### src/rtl/seg7_scan_ctrl.sv
// Time-multiplexed 7-segment scan controller: one cathode bus, N common-anode digits, dead-time blanking.
// Optional leading-zero blanking is enabled by defining SEG7_SCAN_LZB_EN.
module seg7_scan_ctrl #(
    parameter int N_DIGITS  = 4,
    parameter int TICK_DIV  = 1000,
    parameter int BLANK_CYC = 16
) (
    input  logic                    i_clk,
    input  logic                    i_rst,
    input  logic                    i_en,
    input  logic [4*N_DIGITS-1:0]   i_value,
    input  logic [N_DIGITS-1:0]     i_dp,
    output logic [6:0]              o_seg,
    output logic                    o_dp,
    output logic [N_DIGITS-1:0]     o_an,
    output logic                    o_frame
);

    localparam int IDX_W = (N_DIGITS > 1) ? $clog2(N_DIGITS) : 1;
    localparam int CNT_W = $clog2(TICK_DIV);

    localparam logic [IDX_W-1:0] IDX_LAST   = IDX_W'(N_DIGITS - 1);
    localparam logic [CNT_W-1:0] BLANK_LAST = CNT_W'(BLANK_CYC - 1);
    localparam logic [CNT_W-1:0] TICK_LAST  = CNT_W'(TICK_DIV - 1);

    typedef enum logic [1:0] {IDLE, BLANK, ON} state_t;

    state_t                  state_q, state_d;
    logic [IDX_W-1:0]        idx_q,   idx_d;
    logic [CNT_W-1:0]        cnt_q,   cnt_d;
    logic [4*N_DIGITS-1:0]   val_q,   val_d;
    logic [N_DIGITS-1:0]     dp_q,    dp_d;
    logic [6:0]              seg_q,   seg_d;
    logic                    dpo_q,   dpo_d;
    logic [N_DIGITS-1:0]     an_q,    an_d;
    logic                    frame_q, frame_d;

    // Active-high segment pattern a..g for one hex nibble.
    function automatic logic [6:0] font(input logic [3:0] h);
        case (h)
            4'h0: font = 7'h3F;
            4'h1: font = 7'h06;
            4'h2: font = 7'h5B;
            4'h3: font = 7'h4F;
            4'h4: font = 7'h66;
            4'h5: font = 7'h6D;
            4'h6: font = 7'h7D;
            4'h7: font = 7'h07;
            4'h8: font = 7'h7F;
            4'h9: font = 7'h6F;
            4'hA: font = 7'h77;
            4'hB: font = 7'h7C;
            4'hC: font = 7'h39;
            4'hD: font = 7'h5E;
            4'hE: font = 7'h79;
            default: font = 7'h71;
        endcase
    endfunction

    function automatic logic [3:0] digit_of(input logic [4*N_DIGITS-1:0] v,
                                            input logic [IDX_W-1:0] i);
        digit_of = 4'h0;
        for (int k = 0; k < N_DIGITS; k++)
            if (k == int'(i)) digit_of = v[4*k +: 4];
    endfunction

`ifdef SEG7_SCAN_LZB_EN
    // A digit is a leading zero when it and every digit above it are zero; digit 0 always shows.
    function automatic logic is_leading_zero(input logic [4*N_DIGITS-1:0] v,
                                             input logic [IDX_W-1:0] i);
        logic all_zero;
        all_zero = 1'b1;
        for (int k = 0; k < N_DIGITS; k++)
            if (k >= int'(i) && v[4*k +: 4] != 4'h0) all_zero = 1'b0;
        is_leading_zero = (i != '0) && all_zero;
    endfunction
`endif

    always_comb begin
        // NOTE: every signal gets a default first so no path leaves it unassigned (no latches).
        state_d = state_q;
        idx_d   = idx_q;
        cnt_d   = cnt_q;
        val_d   = val_q;
        dp_d    = dp_q;
        frame_d = 1'b0;

        if (!i_en) begin
            state_d = IDLE;
            idx_d   = '0;
            cnt_d   = '0;
        end else begin
            case (state_q)
                IDLE: begin
                    state_d = BLANK;
                    idx_d   = '0;
                    cnt_d   = '0;
                    val_d   = i_value;
                    dp_d    = i_dp;
                end
                BLANK: begin
                    cnt_d = cnt_q + CNT_W'(1);
                    if (cnt_q == BLANK_LAST) state_d = ON;
                end
                ON: begin
                    if (cnt_q == TICK_LAST) begin
                        cnt_d   = '0;
                        state_d = BLANK;
                        if (idx_q == IDX_LAST) begin
                            idx_d   = '0;
                            val_d   = i_value;
                            dp_d    = i_dp;
                            frame_d = 1'b1;
                        end else begin
                            idx_d = idx_q + IDX_W'(1);
                        end
                    end else begin
                        cnt_d = cnt_q + CNT_W'(1);
                    end
                end
                default: state_d = IDLE;
            endcase
        end

        // Outputs are derived from the next state so they register alongside it.
        seg_d = 7'h7F;
        dpo_d = 1'b1;
        an_d  = '1;
        if (state_d == ON) begin
            for (int k = 0; k < N_DIGITS; k++) begin
                an_d[k] = (k != int'(idx_d));
                if (k == int'(idx_d)) dpo_d = ~dp_d[k];
            end
            seg_d = ~font(digit_of(val_d, idx_d));
`ifdef SEG7_SCAN_LZB_EN
            if (is_leading_zero(val_d, idx_d)) seg_d = 7'h7F;
`endif
        end
    end

    // NOTE: sequential state uses non-blocking assignments only; the captured value
    // registers are small and reset along with everything else so outputs are defined.
    always_ff @(posedge i_clk or posedge i_rst) begin
        if (i_rst) begin
            state_q <= IDLE;
            idx_q   <= '0;
            cnt_q   <= '0;
            val_q   <= '0;
            dp_q    <= '0;
            seg_q   <= 7'h7F;
            dpo_q   <= 1'b1;
            an_q    <= '1;
            frame_q <= 1'b0;
        end else begin
            state_q <= state_d;
            idx_q   <= idx_d;
            cnt_q   <= cnt_d;
            val_q   <= val_d;
            dp_q    <= dp_d;
            seg_q   <= seg_d;
            dpo_q   <= dpo_d;
            an_q    <= an_d;
            frame_q <= frame_d;
        end
    end

    assign o_seg   = seg_q;
    assign o_dp    = dpo_q;
    assign o_an    = an_q;
    assign o_frame = frame_q;

endmodule

### config.mk
export PLATFORM = ihp-sg13g2
export DESIGN_NAME = seg7_scan_ctrl
export DESIGN_NICKNAME = d
export VERILOG_FILES = /design/src/rtl/seg7_scan_ctrl.sv
export SDC_FILE = /design/constraint.sdc
export NUM_CORES = 1
export LEC_CHECK = 0
export BUFFER_PORTS_ARGS = -buffer_cell sg13g2_buf_2
export CAP_MARGIN = 15
export CORE_ASPECT_RATIO = 0.7
export CORE_MARGIN = 25
export CORE_UTILIZATION = 41
export CTS_CLUSTER_SIZE = 5
export DETAILED_ROUTE_END_ITERATION = 10
export HOLD_SLACK_MARGIN = 0.06
export SLEW_MARGIN = 40
export SYNTH_ARGS = -nofsm -noshare
export SYNTH_HDL_FRONTEND = slang
export SYNTH_SLANG_ARGS = --single-unit
### constraint.sdc
create_clock -name i_clk -period 2.1 [get_ports i_clk]
set_input_delay 0.105 -clock i_clk [delete_from_list [all_inputs] [get_ports i_clk]]
set_output_delay 0.105 -clock i_clk [all_outputs]
set_load 0.02 [all_outputs]
Yosys cells after proc, flatten, opt, wreduce, memory -nomap -nowiden
Memories as Yosys holds them, arrays and structs flattened.
Index checks and enable logic that the tools add are counted.
{"block": "totals", "register_bits": 47, "rom_bits": 112, "input_bits": 23, "word_cells": 69, "n_memories": 1}
{"block": "classes", "add_sub_neg": 2, "eq_ne": 13, "n_mux": 36, "bitwise": 5, "n_reduce_logical": 3}
{"name": "(name not given)", "depth": 16, "word_bits": 7, "rd": 1, "rd_clocked_by_memory_dff": 0, "write_ports": 0, "line": "40", "source": "case (h)"}
{"operator": "$mux 16", "n": 3}
{"operator": "$mux 4", "n": 9}
{"operator": "$pmux 16 s2", "n": 1}
{"operator": "$pmux 10 s3", "n": 1}
{"operator": "$mux 10", "n": 2}
{"operator": "$mux 7", "n": 2}
{"operator": "$mux 2", "n": 6}
{"operator": "$add 10x1->10 const B", "n": 1}
{"operator": "$eq 10x10->1 const B", "n": 1}
{"operator": "$eq 10x4->1 const B", "n": 1}
{"operator": "$mux 1", "n": 9}
{"operator": "$pmux 4 s2", "n": 1}
{"operator": "$not 7->7", "n": 1}
{"operator": "$eq 2x2->1 const B", "n": 3}
{"operator": "$pmux 2 s3", "n": 1}
{"operator": "$eq 2x2->1 const A", "n": 2}
{"operator": "$logic_not 2->1", "n": 2}
{"operator": "$ne 2x2->1 const A", "n": 2}
{"operator": "$ne 4x1->1 const B", "n": 1}
{"operator": "$not 1->1", "n": 4}
{"operator": "$pmux 2 s2", "n": 1}
{"operator": "$add 2x1->2 const B", "n": 1}
{"operator": "$eq 1x2->1 const A", "n": 1}
{"operator": "$eq 2x1->1 const B", "n": 1}
{"operator": "other kinds (2)", "n": 2}

Longest topological paths before layout
Gate-level depths: netlist (run 1).
An unclocked memory read counts as a cell.
{"block": "logic_depth", "word_depth": 15, "ltp_mapped": 13, "mapped_depth_nobuf": 10}

Least setup slack after synthesis (run 1)
No wires, ideal clock.
{"block": "synth_timing", "path_type": "register to register", "startpoint": "reg cnt_q[0]", "endpoint": "reg seg_q[2], in the netlist o_seg[2]", "setup_ps": 138, "arrival_ps": 1492, "setup_slack_ps": 470, "stages_incl_launch_ff": 11, "n_path_buf": 1, "period_less_slack_ps": 1630, "path_cell_list": "dfrbpq_1 nand3_1 or4_1 or4_1 a21o_1 buf_8 nor2_2 a21oi_2 nor2_2 mux2_1 a221oi_1"}
{"block": "synth_between", "elab_chain_len": 14, "word_cells_on_any_way": 26}
{"element": "start: declaration", "line": "30", "source": "logic [CNT_W-1:0] cnt_q, cnt_d;"}
{"element": "start signal: assignment", "line": "157", "source": "cnt_q <= cnt_d;"}
{"element": "$eq 10x10->1", "line": "106", "source": "if (cnt_q == TICK_LAST) begin"}
{"element": "$mux 2", "line": "106"}
{"element": "$pmux 2 s2", "line": "93", "source": "case (state_q)"}
{"element": "$mux 2", "line": "88", "source": "if (!i_en) begin"}
{"element": "$logic_not 2->1", "line": "64", "source": "if (k == int'(i)) digit_of = v[4*k +: 4];"}
{"element": "$mux 4 (4 in series)", "line": "64"}
{"element": "$mux 4", "line": "129", "source": "if (state_d == ON) begin"}
{"element": "$mem_v2 16x7"}
{"element": "$mux 7", "line": "129"}
{"element": "$not 7->7", "line": "134", "source": "seg_d = ~font(digit_of(val_d, idx_d));"}
{"element": "$mux 7 (*)", "line": "129"}
{"element": "end signal: assignment", "line": "160", "source": "seg_q <= seg_d;"}
{"element": "end: declaration", "line": "33", "source": "logic [6:0] seg_q, seg_d;"}
Every way passes the cells marked *; elsewhere a longest branch is shown, timed or not. The select of a mux whose other input is x is not followed.
A chain may end at the register's enable or synchronous reset.

Worst setup path after layout (run 1)
{"block": "layout_timing", "startpoint": "reg cnt_q[0]", "endpoint": "reg seg_q[3], in the netlist o_seg[3]"}
Same word-level chain as after synthesis.

==> flow_summary_export.csv, run 1 <==
group,metric,value,unit
run_status,outcome,"completed",
yosys,synth_cells,241,
critical_path,cp-start-kind,"register",
timing,hold_viol,0,
layout,diodes,0,
clocking,cts_tree,"done",
yosys,synth_most_common_cell,"dfrbpq_1",
floorplanning,die_h,138,um
grt,grt_pass1_vias,2084,
yosys,synth_ff_type,"dfrbpq_1",
yosys,synth_top_area_frac,0.509,
drt,drc,0,
yosys,yosysSeqAreaShare,0.509,
grt,grt_pass1_wl,12600,um
yosys,syn-mean-instance-area,18.8,um2
drt,drt_iter0_markers,73,
yosys,synth_area,4520,um2
clocking,cts_root_buffer,"buf_4",
layout,drive_gt1_frac,0.190,
place,hpwlAfterDp,6030,um
yosys,synth_top_cells_by_count,"dfrbpq_1 (47), mux2_1 (22), inv_1 (21), nor2_1 (18)",
yosys,synth_top_area_cell,"dfrbpq_1",
critical_path,crit_type,"register to register",
layout,post-route-util,0.502,
timing,clock.fmax,511,MHz
floorplanning,die_area,24200,um2
clocking,clkSinkCount,47,
clocking,path_clk_slew,0.04,ns
drt,vias_per_cell,6.09,
critical_path,slowest_delay,0.26,ns
yosys,ys_ff_latch,47,
timing,hold_ws,0.0803,ns
grt,gr-usage-metal2,0.0939,
floorplanning,core.rowCount,22,
power_and_ir_drop,powerDensity,352,nW/um2
floorplanning,taps,0,
place,port_buffers,35,
grt,gr-max-usage-layer,"Metal2",
critical_path,reg2reg_depth,10,
grt,grtUsageTotal,0.0455,
power_and_ir_drop,power.leakage,0.350,uW
floorplanning,start_util,0.436,
yosys,ys_warn_count,1,
drt,via_count,1919,
timing,period_needed,1.96,ns
clocking,cts_buffer_depth,2,
grt,gr-usage-metal4,0,
critical_path,crit_arrival,2.08,ns
power_and_ir_drop,peakVddDrop,5120,uV
timing,slew_viol_final,0,
yosys,synth_nets,264,
min_path,whs_path_depth,2,
timing,setup_violations,0,
min_path,hold_class,"primary input to register",
timing,fin_crit_sh,0.932,
critical_path,worstPathCellList,"nand3_1 -> or4_1 -> or4_1 -> a21o_2 -> nand3b_1 -> nand3_1 -> buf_1 -> nor2b_1 -> o21ai_1 -> and4_1",
floorplanning,dieWidth,176,um
clocking,clock_latency,0.24,ns
timing,skew,0.00422,ns
drt,drt_first_pass_iters,4,
layout,area_growth,15.2,%
yosys,synth_area_leaders,"dfrbpq_1 (51%), mux2_1 (8.8%), mux4_1 (3.4%)",
clocking,numCtsBuffers,9,
timing,slew_headroom,0.858,
drt,antenna_left,0,
grt,antenna_found_initial,0,
place,gp_congestion,0.500,
critical_path,critPathMaxFanout,8,
drt,wl_metal4,41,um
yosys,synth_cell_types,35,
grt,grt_util_metal3,0.0882,
critical_path,worst_path_max_delay_cell,"or4_1",
drt,wirelength,7950,um
drt,routedWlPerCell,25.2,um
floorplanning,io-pin-count,36,
critical_path,endpoint_kind,"register",
grt,gr-total-overflow,0,
floorplanning,core_area,10400,um2
critical_path,crit_required,2.22,ns
drt,metal3_length,4180,um
layout,final_nets,339,
job,drv_cap,0,
clocking,h-tree-depth,3,
timing,drv_fanout,0,
grt,grt_max_degree,9,
timing,tightest_slew,0.357,ns
drt,metal2_length,3720,um
## per-stage QoR
step	std cells	setup TNS [ns]	setup WS [ns]	power, uW	area [um2]
global route	315	-0.0318	-0.0170	1900	5210
CTS	302	0	0.0796	1830	5050
detailed placement	286	0	0.0923	1470	4820
finish	315	0	0.143	1830	5210
global placement	286	0	0.108	1470	4820
floorplan	241	0	0.470	1430	4520
## path summary, 6_finish.rpt
path / from / endpoint / slack, ns
max in group asynchronous: i_rst / o_seg[5] / 1.37
worst max register to register: cnt_q[0] / o_seg[3] / 0.14
min in group asynchronous: i_rst / dp_q[1] / 0.22
worst min register to register: val_q[3] / val_q[3] / 0.31
worst min-delay path: i_dp[3] / dp_q[3] / 0.08
worst max-delay path: cnt_q[0] / o_seg[3] / 0.14
## layer usage
metal	share of wire	vias up
Metal2	0.47	884
Metal3	0.53	16
Metal5	0	-
Metal4	0.0052	0
Metal1	-	1019
## cell usage in the layout, fill, tap and decap left out, drive strengths merged
| master | instances |
|---|---|
| a21o | 2 |
| a21oi | 10 |
| a221oi | 8 |
| a22oi | 3 |
| and2 | 3 |
| and3 | 5 |
| and4 | 1 |
| buf | 75 |
| dfrbpq | 47 |
| dlygate4sd3 | 12 |
| inv | 23 |
| mux2 | 22 |
| mux4 | 4 |
| nand2 | 13 |
| nand2b | 6 |
| nand3 | 11 |
| nand3b | 5 |
| nand4 | 2 |
| nor2 | 20 |
| nor2b | 9 |
| nor3 | 10 |
| nor4 | 1 |
| o21ai | 11 |
| or2 | 2 |
| or4 | 2 |
| xnor2 | 5 |
| xor2 | 3 |
## worst max-delay path: cells and delay by family, from the launching register on
kind / cells / cell delay [ns]
AO/OA/AOI/OAI: 2 / 0.32
flip-flops: 1 / 0.23
AND/OR/NAND/NOR: 7 / 1.17
buffers and inverters: 1 / 0.12
## flip-flops by register name (all words and copies together), names as in the netlist
register,cells
val_q,16
cnt_q,10
o_seg,7
dp_q,4
o_an,4
idx_q,2
state_q,2
o_dp,1
o_frame,1
## cells by family after synthesis
family                    count (synthesis)  synth area share
AOI/OAI and AO/OA                        34            0.0842
xor gates and xnor gates                  8            0.0257
DFF                                      47             0.509
buffers and inverters                    36            0.0734
and+or+nand+nor                          90             0.186
muxes                                    26             0.122
## what timing repair did
item,in CTS,in global routing
hold endpoints to repair,6,6
endpoints found under the setup margin,0,7
setup buffers,0,7
resized for setup,0,3
hold buffers,6,6
## final cells by class
| cell class | instances | area [um2] |
|---|---|---|
| clock buffer | 9 | 131 |
| clock inverter | 1 | 5.44 |
| fill | 596 | 5170 |
| inverter | 22 | 132 |
| multi-input combinational | 158 | 1890 |
| sequential | 47 | 2300 |
| timing repair buffer | 78 | 751 |
## power breakdown
part	switching [uW]	internal, uW
combinational	92.3	105
clock	192	159
sequential	14.9	1270
Power figures use the tool's default switching activity.
==> inputs of run 2 (changes only) <==
- ABC_AREA: default -> 1
- CELL_PAD_IN_SITES_DETAIL_PLACEMENT: default -> 0
- CELL_PAD_IN_SITES_GLOBAL_PLACEMENT: default -> 1
- PLACE_DENSITY_LB_ADDON: default -> 0.1
- SLEW_MARGIN: 40 -> 25
==> run 2 against run 1 <==
Against the previous run: worst setup slack better by 0.058 ns; clock-buffer cell count did not move; clock skew up 0.0015 ns; first-iteration DRC count is 21% higher; non-clock buffer count is 23 lower; die area decreased by 3.3%; wire length increased by 0.76%; critical path depth is 7 higher; area after synthesis shrank 4.9%.
==> flow_summary_export.csv, run 2 <==
group,metric,value,unit
floorplanning,taps,0,
power_and_ir_drop,combPwrFrac,0.089,
drt,drt_iter0_markers,88,
layout,drive_gt1_frac,0.192,
floorplanning,die_area,23400,um2
critical_path,cp-start-kind,"register",
timing,period_needed,1.90,ns
layout,fillers,642,
critical_path,slowest_delay,0.22,ns
yosys,syn-mean-instance-area,14.7,um2
power_and_ir_drop,clockPowerShare,0.194,
timing,worst_slack,0.202,ns
timing,fin_crit_sh,0.904,
layout,area_growth,13.2,%
yosys,synth_top_cells_by_count,"nand2_1 (66), dfrbpq_1 (47), inv_1 (46), nor2_1 (27), nand3_1 (18)",
layout,stdcell_count,355,
critical_path,critPathMaxFanout,8,
yosys,synth_top_area_cell,"dfrbpq_1",
yosys,ys_warn_count,1,
critical_path,endpoint_kind,"register",
critical_path,cp.buffers_inverters,4,
layout,largest_reg_flops,16,
place,port_buffers,35,
place,hpwlAfterDp,6460,um
drt,vias_per_cell,5.58,
layout,final_nets,379,
grt,grt_pass1_wl,12900,um
yosys,yosysSeqAreaShare,0.535,
job,drv_cap,0,
drt,wl_metal4,84,um
critical_path,worst_path_max_delay_cell,"dfrbpq_1",
yosys,synth_nets,316,
power_and_ir_drop,powerDensity,370,nW/um2
timing,drv_fanout,0,
timing,tightest_slew,0.256,ns
drt,drc,0,
yosys,synth_cells,293,
grt,grt_pass1_vias,2144,
yosys,ys_ff_latch,47,
power_and_ir_drop,seq_power_share,0.716,
place,dp.cells,343,
place,dp_slack,0.162,ns
critical_path,worstPathCellList,"nand2_2 -> nor2b_2 -> nand4_1 -> buf_2 -> nand2_2 -> nand2_2 -> buf_2 -> buf_2 -> nand2_1 -> o21ai_1 -> nand2_1 -> nand2_1 -> nor2_2 -> inv_1 -> a21oi_1 -> nand2_1 -> nor2b_1",
critical_path,crit_required,2.22,ns
floorplanning,start_util,0.424,
drt,routedWlPerCell,22.5,um
yosys,synth_area,4300,um2
grt,gr-total-overflow,0,
timing,slew_headroom,0.898,
place,gp_congestion,0.472,
yosys,synth_ff_type,"dfrbpq_1",
drt,metal3_length,4390,um
drt,metal2_length,3530,um
drt,via_count,1982,
floorplanning,core.rowCount,22,
timing,setup_violations,0,
yosys,synth_cell_types,25,
drt,antenna_left,0,
layout,diodes,0,
critical_path,crit_type,"register to register",
yosys,synth_most_common_cell,"nand2_1",
clocking,cts_buffer_depth,2,
clocking,h-tree-depth,3,
clocking,cts_root_buffer,"buf_4",
floorplanning,core_area,10100,um2
timing,hold_viol,0,
grt,antenna_found_initial,0,
power_and_ir_drop,power_switching,303,uW
timing,skew,0.00575,ns
layout,largest-register,"val_q",
clocking,numCtsBuffers,9,
critical_path,critical_path.most_common_cell,"nand2_1",
floorplanning,io-pin-count,36,
power_and_ir_drop,peakVddDrop,7720,uV
power_and_ir_drop,cell_internal_pwr,1500,uW
grt,grt_max_degree,9,
drt,drt_first_pass_iters,4,
clocking,clock_latency,0.23,ns
floorplanning,die_h,136,um
grt,grtUsageTotal,0.0496,
critical_path,crit_arrival,2.02,ns
clocking,cts_tree,"done",
power_and_ir_drop,switching_share,0.168,
run_status,outcome,"completed",
timing,clock.fmax,527,MHz
clocking,clkSinkCount,47,
yosys,synth_area_leaders,"dfrbpq_1 (54%), nand2_1 (11%), inv_1 (5.8%)",
drt,wirelength,8010,um
yosys,synth_top_area_frac,0.535,
layout,mostFrequentLayoutCells,"nand2_1 (66), inv_1 (47), dfrbpq_1 (47), buf_2 (38), nor2_1 (27)",
timing,hold_ws,0.0766,ns
power_and_ir_drop,power.leakage,0.342,uW
layout,mostFrequentLayoutCell,"nand2_1",
timing,slew_viol_final,0,
critical_path,path_delay_family,"simple AND/OR/NAND/NOR gates",
min_path,hold_class,"primary input to register",
clocking,path_clk_slew,0.05,ns
floorplanning,dieWidth,172,um
==> run 2: cell types whose count changed in the layout (fill, tap and decap cells not counted), sizes merged, moves of 5 or more <==
cell         previous run  this run
a221oi                  8         1
and3                    5         0
buf                    75        64
dlygate4sd3            12         0
inv                    23        49
mux2                   22         2
nand2                  13        77
nand3                  11        18
nor2                   20        31
o21ai                  11        17
==> run 2: metal layers <==
layer / part of all wire / GRT usage
Metal5: 0 / 0
Metal4: 0.010 / 0
Metal3: 0.55 / 0.0955
Metal2: 0.44 / 0.103
==> run 2: final timing paths <==
check	start	to	slack (ns)	cells past startpoint
max in group asynchronous	i_rst	o_seg[6]	1.39	4
hold / removal	i_value[15]	val_q[15]	0.08	3
setup / recovery	cnt_q[0]	o_seg[3]	0.20	17
min in group asynchronous	i_rst	o_an[0]	0.19	2
hold reg to reg	cnt_q[1]	cnt_q[1]	0.30	2
setup reg to reg	cnt_q[0]	o_seg[3]	0.20	17
==> run 2: area by class of cell <==
| cell class | count | area (um2) | share of cell area |
|---|---|---|---|
| multi-input combinational | 195 | 1690 | 0.347 |
| clock inverter | 1 | 5.44 | 0.00112 |
| inverter | 48 | 269 | 0.0551 |
| timing repair buffer | 55 | 475 | 0.0976 |
| clock buffer | 9 | 131 | 0.0268 |
| sequential | 47 | 2300 | 0.473 |
==> run 2: cells by family (layout without fill, tap and decap cells) <==
family,after synthesis,after routing,share of synthesized area
compound gates,34,34,0.0738
buf+inv,51,113,0.0725
mux,2,2,0.00843
simple gates,157,157,0.304
xor+xnor,2,2,0.00675
flops,47,47,0.535
==> run 2: power by group through the flow <==
stage	Sequential, uW	Clock (uW)	Combinational [uW]
after global routing	1290	388	186
after floorplan	1300	0	111
after global placement	1300	0	160
final	1290	350	161
after detailed placement	1310	0	160
after CTS	1290	359	161
==> run 2: worst reg2reg max path: stages (launching register included) <==
cell      delay (ns)
dfrbpq_1        0.22
nand2_2         0.07
nor2b_2         0.11
nand4_1         0.11
buf_2           0.11
nand2_2         0.04
nand2_2         0.11
buf_2           0.14
buf_2           0.12
nand2_1         0.04
o21ai_1         0.09
nand2_1         0.06
nand2_1         0.07
nor2_2          0.14
inv_1           0.10
a21oi_1         0.11
nand2_1         0.07
nor2b_1         0.07
==> run 2: repair_timing <==
action,4_1_cts,5_1_grt
gates resized for setup,0,1
setup buffers,0,2
hold buffers,0,0
endpoints found under the setup margin,0,6
==> run 2: per-stage QoR <==
stage | util | instance area (um2) | power, uW | TNS [ns]
floorplan | - | 4300 | 1410 | 0
global placement | 0.465 | 4710 | 1470 | 0
detailed placement | 0.465 | 4710 | 1470 | 0
CTS | 0.478 | 4850 | 1810 | 0
global route | 0.480 | 4870 | 1870 | -0.0156
finish | 0.480 | 4870 | 1800 | 0
==> inputs of run 3 (changes only) <==
- CORE_ASPECT_RATIO: 0.7 -> 1.25
- REMOVE_ABC_BUFFERS: default -> 1
==> run 3 against run 2 <==
Against the previous run: fmax increased by 1.2%; wire length increased by 2.4%; final cell count increased by 1.1%; utilization increased by 0.99 points; clock power increased by 1%; sequential power about the same; clock skew increased by 0.0011 ns; final area increased by 0.63%; die area decreased by 0.42%; worst hold slack got worse by 0.010 ns.
==> flow_summary_export.csv, run 3 (same netlist as run 2, synthesis figures left out) <==
group,metric,value,unit
run_status,outcome,"completed",
clocking,cts_root_buffer,"buf_4",
timing,drv_fanout,0,
floorplanning,die_area,23300,um2
clocking,clock_latency,0.23,ns
timing,clock.fmax,533,MHz
drt,vias_per_cell,5.53,
grt,grt_max_degree,9,
critical_path,cp-start-kind,"register",
timing,fin_crit_sh,0.893,
critical_path,cp.buffers_inverters,4,
critical_path,critical_path.most_common_cell,"nand2_1",
timing,tightest_slew,0.266,ns
critical_path,worst_path_max_delay_cell,"dfrbpq_1",
critical_path,worstPathCellList,"inv_2 -> nand2_1 -> nor2_2 -> nand4_1 -> nand2_2 -> nand2_2 -> buf_2 -> buf_1 -> o21ai_1 -> nand2_1 -> nand2_1 -> nor2_2 -> inv_1 -> nand3_1 -> nand2_1 -> nor2b_1",
timing,skew,0.00680,ns
floorplanning,taps,0,
power_and_ir_drop,power.leakage,0.333,uW
floorplanning,start_util,0.430,
drt,routedWlPerCell,22.8,um
layout,largest-register,"val_q",
timing,slew_viol_final,0,
layout,mostFrequentLayoutCell,"nand2_1",
floorplanning,io-pin-count,36,
layout,mostFrequentLayoutCells,"nand2_1 (66), inv_1 (47), dfrbpq_1 (47), buf_2 (38), nor2_1 (27)",
grt,antenna_found_initial,0,
place,hpwlAfterDp,6460,um
floorplanning,core.rowCount,29,
floorplanning,core_area,10000,um2
grt,grt_pass1_wl,12900,um
critical_path,r2r_setup_slack,0.22,ns
drt,drc,0,
clocking,postCtsResizedCells,0,
drt,drt_iter0_markers,144,
timing,setup_violations,0,
critical_path,crit_arrival,1.98,ns
critical_path,critPathMaxFanout,8,
layout,fillers,618,
timing,fin_tns_setup,0,ns
place,placed_cell_area,4690,um2
timing,hold_viol,0,
floorplanning,dieWidth,142,um
drt,via_count,1984,
critical_path,r2r-start,"cnt_q[4]",
min_path,hold_class,"primary input to register",
layout,drive_gt1_frac,0.187,
drt,wirelength,8200,um
layout,final_nets,383,
critical_path,path_delay_family,"simple AND/OR/NAND/NOR gates",
grt,grtUsageTotal,0.0512,
grt,grt_pass1_vias,1967,
clocking,cts_buffer_depth,2,
power_and_ir_drop,powerDensity,369,nW/um2
clocking,numCtsBuffers,9,
drt,metal3_length,2930,um
min_path,hp-start,"i_value[9]",
timing,rsz0062_at_grt,"false",
drt,wl_metal4,308,um
clocking,h-tree-depth,3,
drt,antenna_left,0,
timing,period_needed,1.88,ns
layout,largest_reg_flops,16,
layout,design_area,4900,um2
layout,area_growth,13.9,%
place,port_buffers,35,
grt,gr-total-overflow,0,
critical_path,crit_required,2.21,ns
floorplanning,die_h,165,um
critical_path,endpoint_kind,"register",
power_and_ir_drop,peakVddDrop,2750,uV
job,drv_cap,0,
clocking,cts_tree,"done",
clocking,path_clk_slew,0.05,ns
drt,metal2_length,4960,um
critical_path,crit_type,"register to register",
drt,drt_first_pass_iters,4,
place,gp_congestion,0.473,
critical_path,startpoint,"cnt_q[4]",
critical_path,slowest_delay,0.20,ns
layout,diodes,0,
clocking,clkSinkCount,47,
timing,slew_headroom,0.894,
run 3: worst paths after layout:
kind                       endpoint  cells past startpoint
setup / recovery           o_seg[3]                     16
setup reg to reg           o_seg[3]                     16
min in group asynchronous  cnt_q[9]                      2
hold reg to reg            val_q[9]                      2
max in group asynchronous   o_frame                      5
hold / removal             val_q[9]                      3
run 3: what timing repair did:
| action | 4_1_cts | 5_1_grt |
|---|---|---|
| endpoints found under the hold margin | 0 | 1 |
| setup buffers | 0 | 8 |
| hold buffers | 0 | 1 |
| setup endpoints to repair | 0 | 6 |
run 3: metal layers:
metal	vias up	GRT usage	share of wire
Metal3	47	0.0653	0.36
Metal4	2	0	0.038
Metal5	-	0	0
Metal2	847	0.150	0.61
Metal1	1088	-	-
run 3: metrics by stage:
step	std cells	power, uW	setup WS (ns)	utilization	hold slack [ns]
after floorplan	290	1410	0.426	-	0.209
after global placement	340	1460	0.117	0.469	0.283
after detailed placement	340	1460	0.175	0.469	0.288
after CTS	350	1820	0.148	0.483	0.0602
after global routing	359	1890	0.0110	0.490	0.0615
final	359	1810	0.224	0.490	0.0661
run 3: power by group:
| group | total, uW | switching (uW) | internal [uW] |
|---|---|---|---|
| registers | 1290 | 16.0 | 1280 |
| clock network | 354 | 195 | 159 |
| logic | 162 | 96.0 | 65.9 |
| total | 1810 | 307 | 1500 |
run 3: worst register-to-register path: cells and delay by family (launching register included):
family	cells	stage delay [ns]
AO/OA/AOI/OAI	1	0.13
buffers and inverters	4	0.41
flip-flops	1	0.20
AND/OR/NAND/NOR	11	1.01
run 3: layout make-up:
class / instances / area, um2 / area share
clock buffer: 9 / 131 / 0.0266
clock inverter: 1 / 5.44 / 0.00111
inverter: 48 / 269 / 0.0548
multi-input combinational: 195 / 1690 / 0.345
sequential: 47 / 2300 / 0.470
timing repair buffer: 59 / 506 / 0.103
